$ cat src/rtl/csi2_pkg.sv
// csi2_pkg: constants and types shared by the CSI-2 RX and TX blocks.
//   - Data-type codes for the short packets and RGB888 long packets.
//   - Parity masks for the 6-bit header ECC (bit n of a mask = header bit n).
//   - CRC-16 polynomial and seed.
//   - RX depacketizer FSM states.
package csi2_pkg;

   // Data types (6-bit DT field of the DI byte)
   localparam logic [5:0] DtFs      = 6'h00;
   localparam logic [5:0] DtFe      = 6'h01;
   localparam logic [5:0] DtLs      = 6'h02;
   localparam logic [5:0] DtLe      = 6'h03;
   localparam logic [5:0] DtRgb888  = 6'h24;
   // DTs below this value are short packets
   localparam logic [5:0] DtLongMin = 6'h10;

   // ECC parity masks over header bits {WC[15:8], WC[7:0], DI}
   localparam logic [23:0] EccMaskP0 = 24'hF12CB7;
   localparam logic [23:0] EccMaskP1 = 24'hF2555B;
   localparam logic [23:0] EccMaskP2 = 24'h749A6D;
   localparam logic [23:0] EccMaskP3 = 24'hB8E38E;
   localparam logic [23:0] EccMaskP4 = 24'hDF03F0;
   localparam logic [23:0] EccMaskP5 = 24'hEFFC00;

   // CRC-16 x^16+x^12+x^5+1; data enters LSB first, so the shift register runs
   // right-shifting with the bit-reversed polynomial.
   localparam logic [15:0] CrcPoly     = 16'h1021;
   localparam logic [15:0] CrcPolyRefl = 16'h8408;
   localparam logic [15:0] CrcInit     = 16'hFFFF;

   typedef enum logic [2:0] {
      StIdle,
      StHdr,
      StPay,
      StCrc,
      StSkip,
      StDrain
   } csi2_rx_state_e;

endpackage

$ cat src/rtl/csi2_crc16_w16.sv
// csi2_crc16_w16: combinational next-state of the CSI-2 payload CRC-16 for one
// 16-bit word. The CRC register lives in the parent.
//   crc_i  : current CRC value
//   data_i : payload word; bits [7:0] are the earlier byte, each byte LSB first
//   crc_o  : CRC after absorbing all 16 bits of data_i
module csi2_crc16_w16
   import csi2_pkg::*;
(
   input  logic [15:0] crc_i,
   input  logic [15:0] data_i,
   output logic [15:0] crc_o
);

   logic [15:0] c;
   logic        fb;

   // Bit 0 of data_i is the first bit on the wire, bit 15 the last.
   always_comb begin
      c  = crc_i;
      fb = 1'b0;
      for (int i = 0; i < 16; i++) begin
         fb = c[0] ^ data_i[i];
         c  = (c >> 1) ^ ({16{fb}} & CrcPolyRefl);
      end
      crc_o = c;
   end

endmodule

$ cat src/rtl/csi2_rx_depacketizer.sv
// csi2_rx_depacketizer: decodes one CSI-2 packet per 2-lane HS burst and
// rebuilds a parallel RGB888 pixel interface.
//   byte_clk_i   : byte clock
//   reset_n_i    : synchronous active-low reset
//   byte_data_i  : merged lane bytes, [7:0] = lane0 (earlier), [15:8] = lane1
//   byte_valid_i : high for the whole burst, one word per cycle
//   fv_o/lv_o    : frame / line valid
//   dvalid_o     : pixel strobe, pixdata_o [7:0] = first payload byte of pixel
//   ecc_err_o    : pulse, header ECC mismatch
//   crc_err_o    : pulse, payload CRC mismatch
//   pkt_err_o    : pulse, truncated burst or illegal pixel word count
module csi2_rx_depacketizer
   import csi2_pkg::*;
#(
   parameter logic [1:0]  VC     = 2'd0,
   parameter logic [7:0]  DT_PIX = 8'h24,
   parameter logic [15:0] MAX_WC = 16'd11520
) (
   input  logic        byte_clk_i,
   input  logic        reset_n_i,
   input  logic [15:0] byte_data_i,
   input  logic        byte_valid_i,
   output logic        fv_o,
   output logic        lv_o,
   output logic        dvalid_o,
   output logic [23:0] pixdata_o,
   output logic        ecc_err_o,
   output logic        crc_err_o,
   output logic        pkt_err_o
);

   function automatic logic [5:0] ecc_calc(input logic [23:0] d);
      return {^(d & EccMaskP5), ^(d & EccMaskP4), ^(d & EccMaskP3),
              ^(d & EccMaskP2), ^(d & EccMaskP1), ^(d & EccMaskP0)};
   endfunction

   csi2_rx_state_e state_q;
   logic [7:0]     di_q;
   logic [7:0]     wc_lo_q;
   logic [14:0]    wc_half_q;
   logic [14:0]    word_cnt_q;
   logic [1:0]     phase_q;
   logic [15:0]    crc_q;
   logic [15:0]    crc_next;
   logic [15:0]    pix_lo_q;   // b1,b0 held until the pixel A word arrives
   logic [7:0]     b3_q;       // b3 held until the pixel B word arrives
   logic           valid_prev_q;
   logic           fv_q, lv_q, dvalid_q, ecc_err_q, crc_err_q, pkt_err_q;
   logic [23:0]    pix_q;

   // Header decode, valid while word1 is on byte_data_i in StHdr
   logic [15:0] wc;
   logic [5:0]  dt;
   logic        ecc_ok;
   logic        vc_ok;
   logic        wc_bad;

   assign wc     = {byte_data_i[7:0], wc_lo_q};
   assign dt     = di_q[5:0];
   assign ecc_ok = (ecc_calc({byte_data_i[7:0], wc_lo_q, di_q}) == byte_data_i[13:8]);
   assign vc_ok  = (di_q[7:6] == VC);
   assign wc_bad = (wc == 16'd0) || (wc > MAX_WC) || ((wc % 16'd6) != 16'd0);

   csi2_crc16_w16 u_crc (
      .crc_i  (crc_q),
      .data_i (byte_data_i),
      .crc_o  (crc_next)
   );

   always_ff @(posedge byte_clk_i) begin
      if (!reset_n_i) begin
         state_q      <= StIdle;
         di_q         <= 8'd0;
         wc_lo_q      <= 8'd0;
         wc_half_q    <= 15'd0;
         word_cnt_q   <= 15'd0;
         phase_q      <= 2'd0;
         crc_q        <= CrcInit;
         pix_lo_q     <= 16'd0;
         b3_q         <= 8'd0;
         valid_prev_q <= 1'b0;
         fv_q         <= 1'b0;
         lv_q         <= 1'b0;
         dvalid_q     <= 1'b0;
         pix_q        <= 24'd0;
         ecc_err_q    <= 1'b0;
         crc_err_q    <= 1'b0;
         pkt_err_q    <= 1'b0;
      end else begin
         valid_prev_q <= byte_valid_i;
         dvalid_q     <= 1'b0;
         ecc_err_q    <= 1'b0;
         crc_err_q    <= 1'b0;
         pkt_err_q    <= 1'b0;

         // Burst ended before the packet did; fv is left as is.
         if (!byte_valid_i && (state_q inside {StHdr, StPay, StCrc, StSkip})) begin
            pkt_err_q <= 1'b1;
            lv_q      <= 1'b0;
            state_q   <= StIdle;
         end else begin
            unique case (state_q)
               StIdle: begin
                  if (byte_valid_i && !valid_prev_q) begin
                     di_q    <= byte_data_i[7:0];
                     wc_lo_q <= byte_data_i[15:8];
                     state_q <= StHdr;
                  end
               end
               StHdr: begin
                  state_q <= StDrain;
                  if (!ecc_ok) begin
                     ecc_err_q <= 1'b1;
                  end else if (!vc_ok) begin
                     // silently dropped
                  end else if (dt < DtLongMin) begin
                     if (dt == DtFs) fv_q <= 1'b1;
                     else if (dt == DtFe) fv_q <= 1'b0;
                  end else if (dt == DT_PIX[5:0]) begin
                     if (wc_bad) begin
                        pkt_err_q <= 1'b1;
                     end else begin
                        wc_half_q  <= wc[15:1];
                        word_cnt_q <= 15'd0;
                        phase_q    <= 2'd0;
                        crc_q      <= CrcInit;
                        state_q    <= StPay;
                     end
                  end else begin
                     wc_half_q  <= wc[15:1];
                     word_cnt_q <= 15'd0;
                     state_q    <= StSkip;
                  end
               end
               StPay: begin
                  crc_q      <= crc_next;
                  word_cnt_q <= word_cnt_q + 15'd1;
                  case (phase_q)
                     2'd0: begin
                        pix_lo_q <= byte_data_i;
                        phase_q  <= 2'd1;
                     end
                     2'd1: begin
                        pix_q    <= {byte_data_i[7:0], pix_lo_q};
                        b3_q     <= byte_data_i[15:8];
                        dvalid_q <= 1'b1;
                        lv_q     <= 1'b1;
                        phase_q  <= 2'd2;
                     end
                     default: begin
                        pix_q    <= {byte_data_i, b3_q};
                        dvalid_q <= 1'b1;
                        lv_q     <= 1'b1;
                        phase_q  <= 2'd0;
                     end
                  endcase
                  if (word_cnt_q == wc_half_q - 15'd1) state_q <= StCrc;
               end
               StCrc: begin
                  crc_err_q <= (byte_data_i != crc_q);
                  lv_q      <= 1'b0;
                  state_q   <= StDrain;
               end
               StSkip: begin
                  // payload words plus the CRC word
                  word_cnt_q <= word_cnt_q + 15'd1;
                  if (word_cnt_q == wc_half_q) state_q <= StDrain;
               end
               StDrain: begin
                  if (!byte_valid_i) state_q <= StIdle;
               end
               default: state_q <= StIdle;
            endcase
         end
      end
   end

   assign fv_o      = fv_q;
   assign lv_o      = lv_q;
   assign dvalid_o  = dvalid_q;
   assign pixdata_o = pix_q;
   assign ecc_err_o = ecc_err_q;
   assign crc_err_o = crc_err_q;
   assign pkt_err_o = pkt_err_q;

endmodule

$ cat config.mk
export PLATFORM = asap7
export DESIGN_NAME = csi2_rx_depacketizer
export DESIGN_NICKNAME = d
export VERILOG_FILES = /design/src/rtl/csi2_pkg.sv /design/src/rtl/csi2_crc16_w16.sv /design/src/rtl/csi2_rx_depacketizer.sv
export SDC_FILE = /design/constraint.sdc
export NUM_CORES = 1
export LEC_CHECK = 0
export BUFFER_PORTS_ARGS = -buffer_cell BUFx2_ASAP7_75t_R
export CAP_MARGIN = 20
export CORE_ASPECT_RATIO = 0.9
export CORE_MARGIN = 1
export CORE_UTILIZATION = 43
export CORNER = WC
export DETAILED_ROUTE_END_ITERATION = 12
export HOLD_SLACK_MARGIN = 2.0
export PLACE_DENSITY = 0.68
export SKIP_CTS_REPAIR_TIMING = 1
export SYNTH_ARGS = -nofsm -noshare
export SYNTH_HDL_FRONTEND = slang
export SYNTH_SLANG_ARGS = --single-unit
$ cat constraint.sdc
# times in ps, capacitances in fF
create_clock -name byte_clk_i -period 1310 [get_ports byte_clk_i]
set_input_delay 262 -clock byte_clk_i [delete_from_list [all_inputs] [get_ports byte_clk_i]]
set_output_delay 262 -clock byte_clk_i [all_outputs]
set_load 2 [all_outputs]
==> flow_summary.yaml, run 1 <==
critical_path:
  critPathMaxStageDelay_ps: 81
  crit_chain: "BUFx2 > NOR2x1 > AND4x1 > AO21x2 > OAI22x1 > NAND2x2 > OR5x1 > AND3x2 > AND3x1 > OA211x2 > OR4x1 > OR3x1 > AO32x1 > OAI21x1 > NAND2x2 > AND2x4 > OA211x2"
  cpMaxStageDelayCell: "NAND2x2"
  start_kind: "input pin"
  path_delay_family: "simple AND/OR/NAND/NOR gates"
  worst-path-buf-inv: 1
  worst_ep_arrival_time_ps: 1170
  cp_max_fo: 26
  crit_type: "in -> reg"
  end_kind: "flip-flop"
  required_ps: 1415
synthesis:
  async_flop_share_pct: 0
  ys_seq_elements: 122
  ys_warn_count: 1
  synth_ff_type: "DFFHQNx1"
  seq_area_frac_synth_pct: 28.2
  ys_types: 42
  syn-cell-area_um2: 126
  synthCells: 1020
  avgSynthCellArea_um2: 0.124
  synth_nets: 1039
clock_network:
  clkLatencyLatePin_ps: 125
  htree_levels: 4
  cts_root_buffer: "BUFx4"
  cts.sinks: 122
  clk_path_buf_depth: 2
  numCtsBuffers: 17
  cts_tree: "done"
  clk_pin_slew_worst_paths_ps: 24
placed_design:
  post_dp_cell_area_um2: 121
  port_buffers: 48
  place_congestion: 0.560
  hpwl_mm: 1.73
  dp_cells: 1039
routing:
  routed_wl_mm: 2.48
  vias: 8296
  drt_pass1_iterations: 4
  routed-wl-m4_um: 187
  antenna_left: 0
  wl_m2_mm: 1.06
  drt-initial-drc-count: 277
  route.m3.wl_mm: 1.18
  vias_per_cell: 7.75
  route.detailed.drc: 0
  wl_per_cell_um: 2.31
timing:
  finalSetupTns_ps: 0
  finalClockSkew_ps: 8.48
  finalCritPeriodShare_pct: 81.3
  hold_violations: 0
  worst_pin_slew_ps: 254
  period_needed_ps: 1064
  fmax_ghz: 0.940
  slew_violations: 0
  setup_viol: 0
  rsz0062_at_grt: "no"
  slew_headroom_pct: 20.7
floorplan:
  fp.dieH_um: 18.2
  start_util_pct: 44.0
  dieWidth_um: 20.0
  rows: 59
  die_area_um2: 366
  io_pins: 49
  core_area_um2: 286
final_layout:
  stdcell_count: 1071
  nNetsFinal: 959
  num-fill-cells: 1370
  n_antenna_cell: 0
  final_area_um2: 127
  fin_util_pct: 44.4
  drive_above_1_share_pct: 38.0
  area_growth_pct: 0.913
run_status:
  status: "complete, no violations"
grt:
  gr-usage-all-layers_pct: 8.19
  grt_remaining_overflow: 0
  grt_pass1_vias: 7445
  grt_max_degree: 65
  grt_pass1_wl_mm: 3.91
power:
  power_per_cell_area_nw_per_um2: 2400
  max-vdd-ir-drop_v: 0.000846
  p_leak_nw: 1650
  finalPower_w: 0.000306
flow_run:
  cap_violations: 0
hold_path:
  hp-class: "reg -> reg"
## flip-flops by register name (all words and copies together) (netlist names), 2 cells and up
name	flops
word_cnt_q	15
crc_q	16
wc_lo_q	8
state_q	3
pixdata_o	24
di_q	8
phase_q	2
b3_q	8
wc_half_q	15
pix_lo_q	16
## cells by family after synthesis
logic type,after synthesis,share of synthesized area (%)
XOR/XNOR,131,16.7
flip-flops,122,28.2
buffers and inverters,237,13.1
AND/OR/NAND/NOR,271,19.8
AO/OA/AOI/OAI,259,22.1
## through the flow
step / setup slack (ps) / hold WS, ps
after floorplan: 244 / 93.0
after global placement: 147 / 98.9
after detailed placement: 135 / 98.8
after CTS: 252 / 100
after global routing: 227 / 102
final: 246 / 99.8
## layout make-up
class / count / area (um2) / area share [%]
flip-flops and latches: 122 / 35.6 / 28.0
clock buffers: 19 / 4.01 / 3.15
multi-input cells: 661 / 73.9 / 58.1
clock inverters: 13 / 2.54 / 1.99
well taps: 118 / 3.44 / 2.71
repair buffers: 54 / 3.97 / 3.12
inverters: 84 / 3.75 / 2.95
## cell usage in the layout, fill, tap and decap left out, types with 2 or more instances in the layout
master / instances
INVx6: 6
OR5x1: 2
OR3x1: 36
NAND2x2: 3
AOI211x1: 4
INVx3: 2
OA21x2: 15
AO32x1: 9
OA211x2: 95
BUFx3: 2
CKINVDCx6p67: 2
AND4x1: 15
INVx1: 80
NAND3x1: 2
AND2x2: 19
AOI21x1: 9
NAND2x1: 85
NOR3x1: 2
AO22x1: 2
NOR2x1: 21
XNOR2x2: 111
BUFx2: 52
CKINVDCx5p33: 3
AO21x1: 95
XOR2x2: 19
AND2x4: 2
AND5x1: 7
OAI21x1: 22
AND3x1: 58
BUFx10: 17
OR2x2: 4
DFFHQNx1: 122
OAI22x1: 2
INVx2: 3
OR4x1: 14
## worst reg2reg max path: stages (launching register included)
cell and delay [ps]:
DFFHQNx1 156, INVx1 90, OR3x1 64, NAND2x1 21, AO221x1 46, OAI21x1 21
OA211x2 59, OR4x1 73, OR3x1 49, AO32x1 60, OAI21x1 68, NAND2x2 82
AND2x4 60, OA211x2 50
## synthesized netlist by cell type, types with 14 or more instances
master	instances	area (um2)
NOR2x1	21	1.84
OA21x2	15	1.53
OAI21x1	22	2.57
BUFx6f	14	2.04
AO21x1	95	8.31
OA211x2	95	11.1
AND4x1	15	1.53
XOR2x2	19	3.05
OR4x1	14	1.43
AND3x1	58	5.07
NAND2x1	85	7.44
BUFx2	124	9.04
AND2x2	19	1.66
OR3x1	36	3.15
XNOR2x2	111	17.8
INVx1	80	3.50
DFFHQNx1	122	35.6
## routing by layer
metal  up-vias  share of wire, %  GRT usage (%)
M5           0               1.8           1.69
M6           0                 0              0
M7           -                 0              0
M2        4609                43           20.5
M4          50               7.6           1.86
M3         393                48           15.8
M1        3244                 -              -
## final timing paths
check | from | end | slack [ps] | cells past startpoint
worst max-delay path | byte_data_i[3] | word_cnt_q[5] | 246 | 17
worst min-delay path | crc_q[7] | crc_q[7] | 100 | 2
worst max register to register | wc_lo_q[7] | word_cnt_q[5] | 400 | 13
worst min register to register | crc_q[7] | crc_q[7] | 100 | 2
## where the power goes
| group | leakage, nW | internal [W] | total (W) | switching (W) |
|---|---|---|---|---|
| combinational | 1220 | 0.0000611 | 0.000105 | 0.0000431 |
| clock | 110 | 0.0000564 | 0.000100 | 0.0000437 |
| sequential | 324 | 0.0000929 | 0.0000999 | 0.00000667 |
| total | 1650 | 0.000210 | 0.000306 | 0.0000935 |
(Power assumes the default switching activity.)
==> run 2: changes to the inputs <==
--- a/config.mk
+++ b/config.mk
@@ -5,6 +5,7 @@
 export SDC_FILE = /design/constraint.sdc
 export NUM_CORES = 1
 export LEC_CHECK = 0
+export ABC_AREA = 1
 export BUFFER_PORTS_ARGS = -buffer_cell BUFx2_ASAP7_75t_R
 export CAP_MARGIN = 20
 export CORE_ASPECT_RATIO = 0.9
@@ -13,7 +14,7 @@
 export CORNER = WC
 export DETAILED_ROUTE_END_ITERATION = 12
 export HOLD_SLACK_MARGIN = 2.0
-export PLACE_DENSITY = 0.68
+export PLACE_DENSITY = 0.67
 export SKIP_CTS_REPAIR_TIMING = 1
 export SYNTH_ARGS = -nofsm -noshare
 export SYNTH_HDL_FRONTEND = slang
==> constraint.sdc (replaced) <==
# times in ps, capacitances in fF
create_clock -name byte_clk_i -period 990 [get_ports byte_clk_i]
set_input_delay 198 -clock byte_clk_i [delete_from_list [all_inputs] [get_ports byte_clk_i]]
set_output_delay 198 -clock byte_clk_i [all_outputs]
set_load 2 [all_outputs]
==> run 2 against run 1 <==
Effect of this change: non-clock buffer count is 68 higher; sequential share of layout area is 3.2 points lower; the flow now finishes with violations (negative setup slack); critical endpoint is now crc_q[3]; global-route usage hardly changed; critical path depth is 19 higher.
==> flow_summary.yaml, run 2 <==
run_status:
  status: "finished with violations"
  failed_checks: "negative setup slack"
timing:
  worst_pin_slew_ps: 262
  hold_violations: 0
  finalCritPeriodShare_pct: 111
  period_needed_ps: 1096
  rsz0062_at_grt: "yes"
  setup_viol: 52
  fmax_ghz: 0.912
  whs_ps: 77.7
  timing.final.ws_setup_ps: -106
  slew_violations: 0
  finalSetupTns_ps: -4703
  finalClockSkew_ps: 9.33
  slew_headroom_pct: 18.1
floorplan:
  fp.dieH_um: 18.5
  die_area_um2: 377
  rows: 60
  io_pins: 49
  core_area_um2: 297
  start_util_pct: 44.0
  dieWidth_um: 20.4
synthesis:
  synthCells: 1071
  yosysMostFrequentCell: "INVx1"
  seq_area_frac_synth_pct: 27.3
  synth_ff_type: "DFFHQNx1"
  async_flop_share_pct: 0
  syn-cell-area_um2: 130
  ys_types: 39
  yosys.area.top_type: "DFFHQNx1"
  synth_nets: 1090
  avgSynthCellArea_um2: 0.122
  ys_seq_elements: 122
  synth_area_leaders: "DFFHQNx1 27%, XOR2x2 11%, NAND2x1 7.6%"
  synth_top_area_share_pct: 27.3
  ys_warn_count: 1
  synth_common_cells: "140 x INVx1, 122 x DFFHQNx1, 113 x NAND2x1"
routing:
  routed-wl-m4_um: 259
  antenna_left: 0
  wl_per_cell_um: 2.06
  drt-initial-drc-count: 151
  wl_m2_mm: 1.17
  vias: 8798
  drt_pass1_iterations: 4
  routed_wl_mm: 2.58
  route.m3.wl_mm: 1.09
  vias_per_cell: 7.04
  route.detailed.drc: 0
placed_design:
  place_congestion: 0.584
  port_buffers: 48
  dp_cells: 1204
  hpwl_mm: 1.97
power:
  power_per_cell_area_nw_per_um2: 3790
  p_leak_nw: 1800
  max-vdd-ir-drop_v: 0.00127
  finalPower_w: 0.000544
grt:
  grt_remaining_overflow: 0
  grt-busiest-layer: "M2"
  grt_max_degree: 51
  gr-usage-all-layers_pct: 8.18
  grt_pass1_vias: 7627
  use_m4_pct: 2.05
  grt_use_m3_pct: 14.0
  grt_pass1_wl_mm: 3.94
  use_m2_pct: 22.5
final_layout:
  nNetsFinal: 1136
  final_cell_mix: "137 x INVx1, 122 x DFFHQNx1, 110 x NAND2x1"
  num-fill-cells: 1506
  mostFrequentLayoutCell: "INVx1"
  stdcell_count: 1250
  drive_above_1_share_pct: 40.4
  n_antenna_cell: 0
  largest_reg_flops: 24
  area_growth_pct: 9.90
critical_path:
  cpMaxStageDelayCell: "BUFx6f"
  critPathMaxStageDelay_ps: 55
  endpoint: "crc_q[3]"
  worstReg2RegStart: "wc_lo_q[7]"
  start_kind: "input pin"
  crit_type: "in -> reg"
  r2r_end: "crc_q[3]"
  rrSetupSlack_ps: 186
  reg2reg_depth: 20
  cpMostUsedCell: "OAI21x1"
  end_kind: "flip-flop"
  critPathLaunch: "byte_data_i[6]"
  required_ps: 1081
  cp_max_fo: 8
  worst_ep_arrival_time_ps: 1187
clock_network:
  cts_root_buffer: "BUFx4"
  cts_tree: "done"
  numCtsBuffers: 17
  htree_levels: 4
  cts.sinks: 122
  clk_pin_slew_worst_paths_ps: 24
  clk_path_buf_depth: 2
  clkLatencyLatePin_ps: 125
flow_run:
  cap_violations: 0
hold_path:
  hp-class: "reg -> reg"
==> run 2: cell count changes in the layout (fill, tap and decap cells not counted), moves of 31 or more <==
cell     before  now
OR3x1        36    5
OA211x2      95   43
BUFx2        52   95
AO21x1       95   42
XOR2x2       19   92
OAI21x1      22   66
OA21x2       15   67
AOI21x1       9   82
INVx1        80  137
XNOR2x2     111   25
==> run 2: logic make-up after synthesis <==
group	Yosys count	share of synthesized area [%]
AO/OA/AOI/OAI	312	26.6
XOR/XNOR	118	14.5
buffers and inverters	253	12.0
flip-flops	122	27.3
AND/OR/NAND/NOR	266	19.7
==> run 2: stage by stage <==
step | cell area, um2 | util [%] | setup slack, ps
after floorplan | 131 | - | -165
after global placement | 134 | 45.3 | -230
after detailed placement | 134 | 45.3 | -246
after CTS | 141 | 47.5 | -122
after global routing | 143 | 48.4 | -149
final | 143 | 48.4 | -106
==> run 2: worst max-delay path, delay by kind of cell <==
| family | cells | cell delay, ps |
|---|---|---|
| AND/OR/NAND/NOR | 15 | 378 |
| AO/OA/AOI/OAI | 12 | 363 |
| buffers and inverters | 9 | 239 |
==> run 2: worst min path at each step <==
stage,slack (ps),end,cells after the start,from
finish,78,b3_q[6],1,b3_q[6]
global route,81,b3_q[1],1,b3_q[1]
CTS,78,b3_q[1],1,b3_q[1]
detailed placement,78,b3_q[1],1,b3_q[1]
global placement,78,b3_q[1],1,b3_q[1]
floorplan,75,b3_q[0],1,b3_q[0]
==> run 2: final cells by class <==
type / instances / area [um2] / share of cell area, %
Multi-Input combinational cell: 696 / 80.1 / 55.8
Tap cell: 120 / 3.50 / 2.44
Inverter: 158 / 7.46 / 5.21
Sequential cell: 122 / 35.6 / 24.8
Clock buffer: 18 / 3.57 / 2.49
Clock inverter: 14 / 2.77 / 1.93
Timing Repair Buffer: 122 / 10.5 / 7.29
==> run 2: metal layers <==
| layer | vias up | share of wire, % |
|---|---|---|
| M2 | 4804 | 46 |
| M7 | - | 0 |
| M6 | 0 | 0.12 |
| M1 | 3525 | - |
| M4 | 49 | 10 |
| M3 | 418 | 42 |
| M5 | 2 | 1.9 |
==> run 2: where the power goes <==
part           internal [W]  switching [W]
Sequential         0.000132      0.0000127
Clock             0.0000671      0.0000586
Combinational      0.000137       0.000135
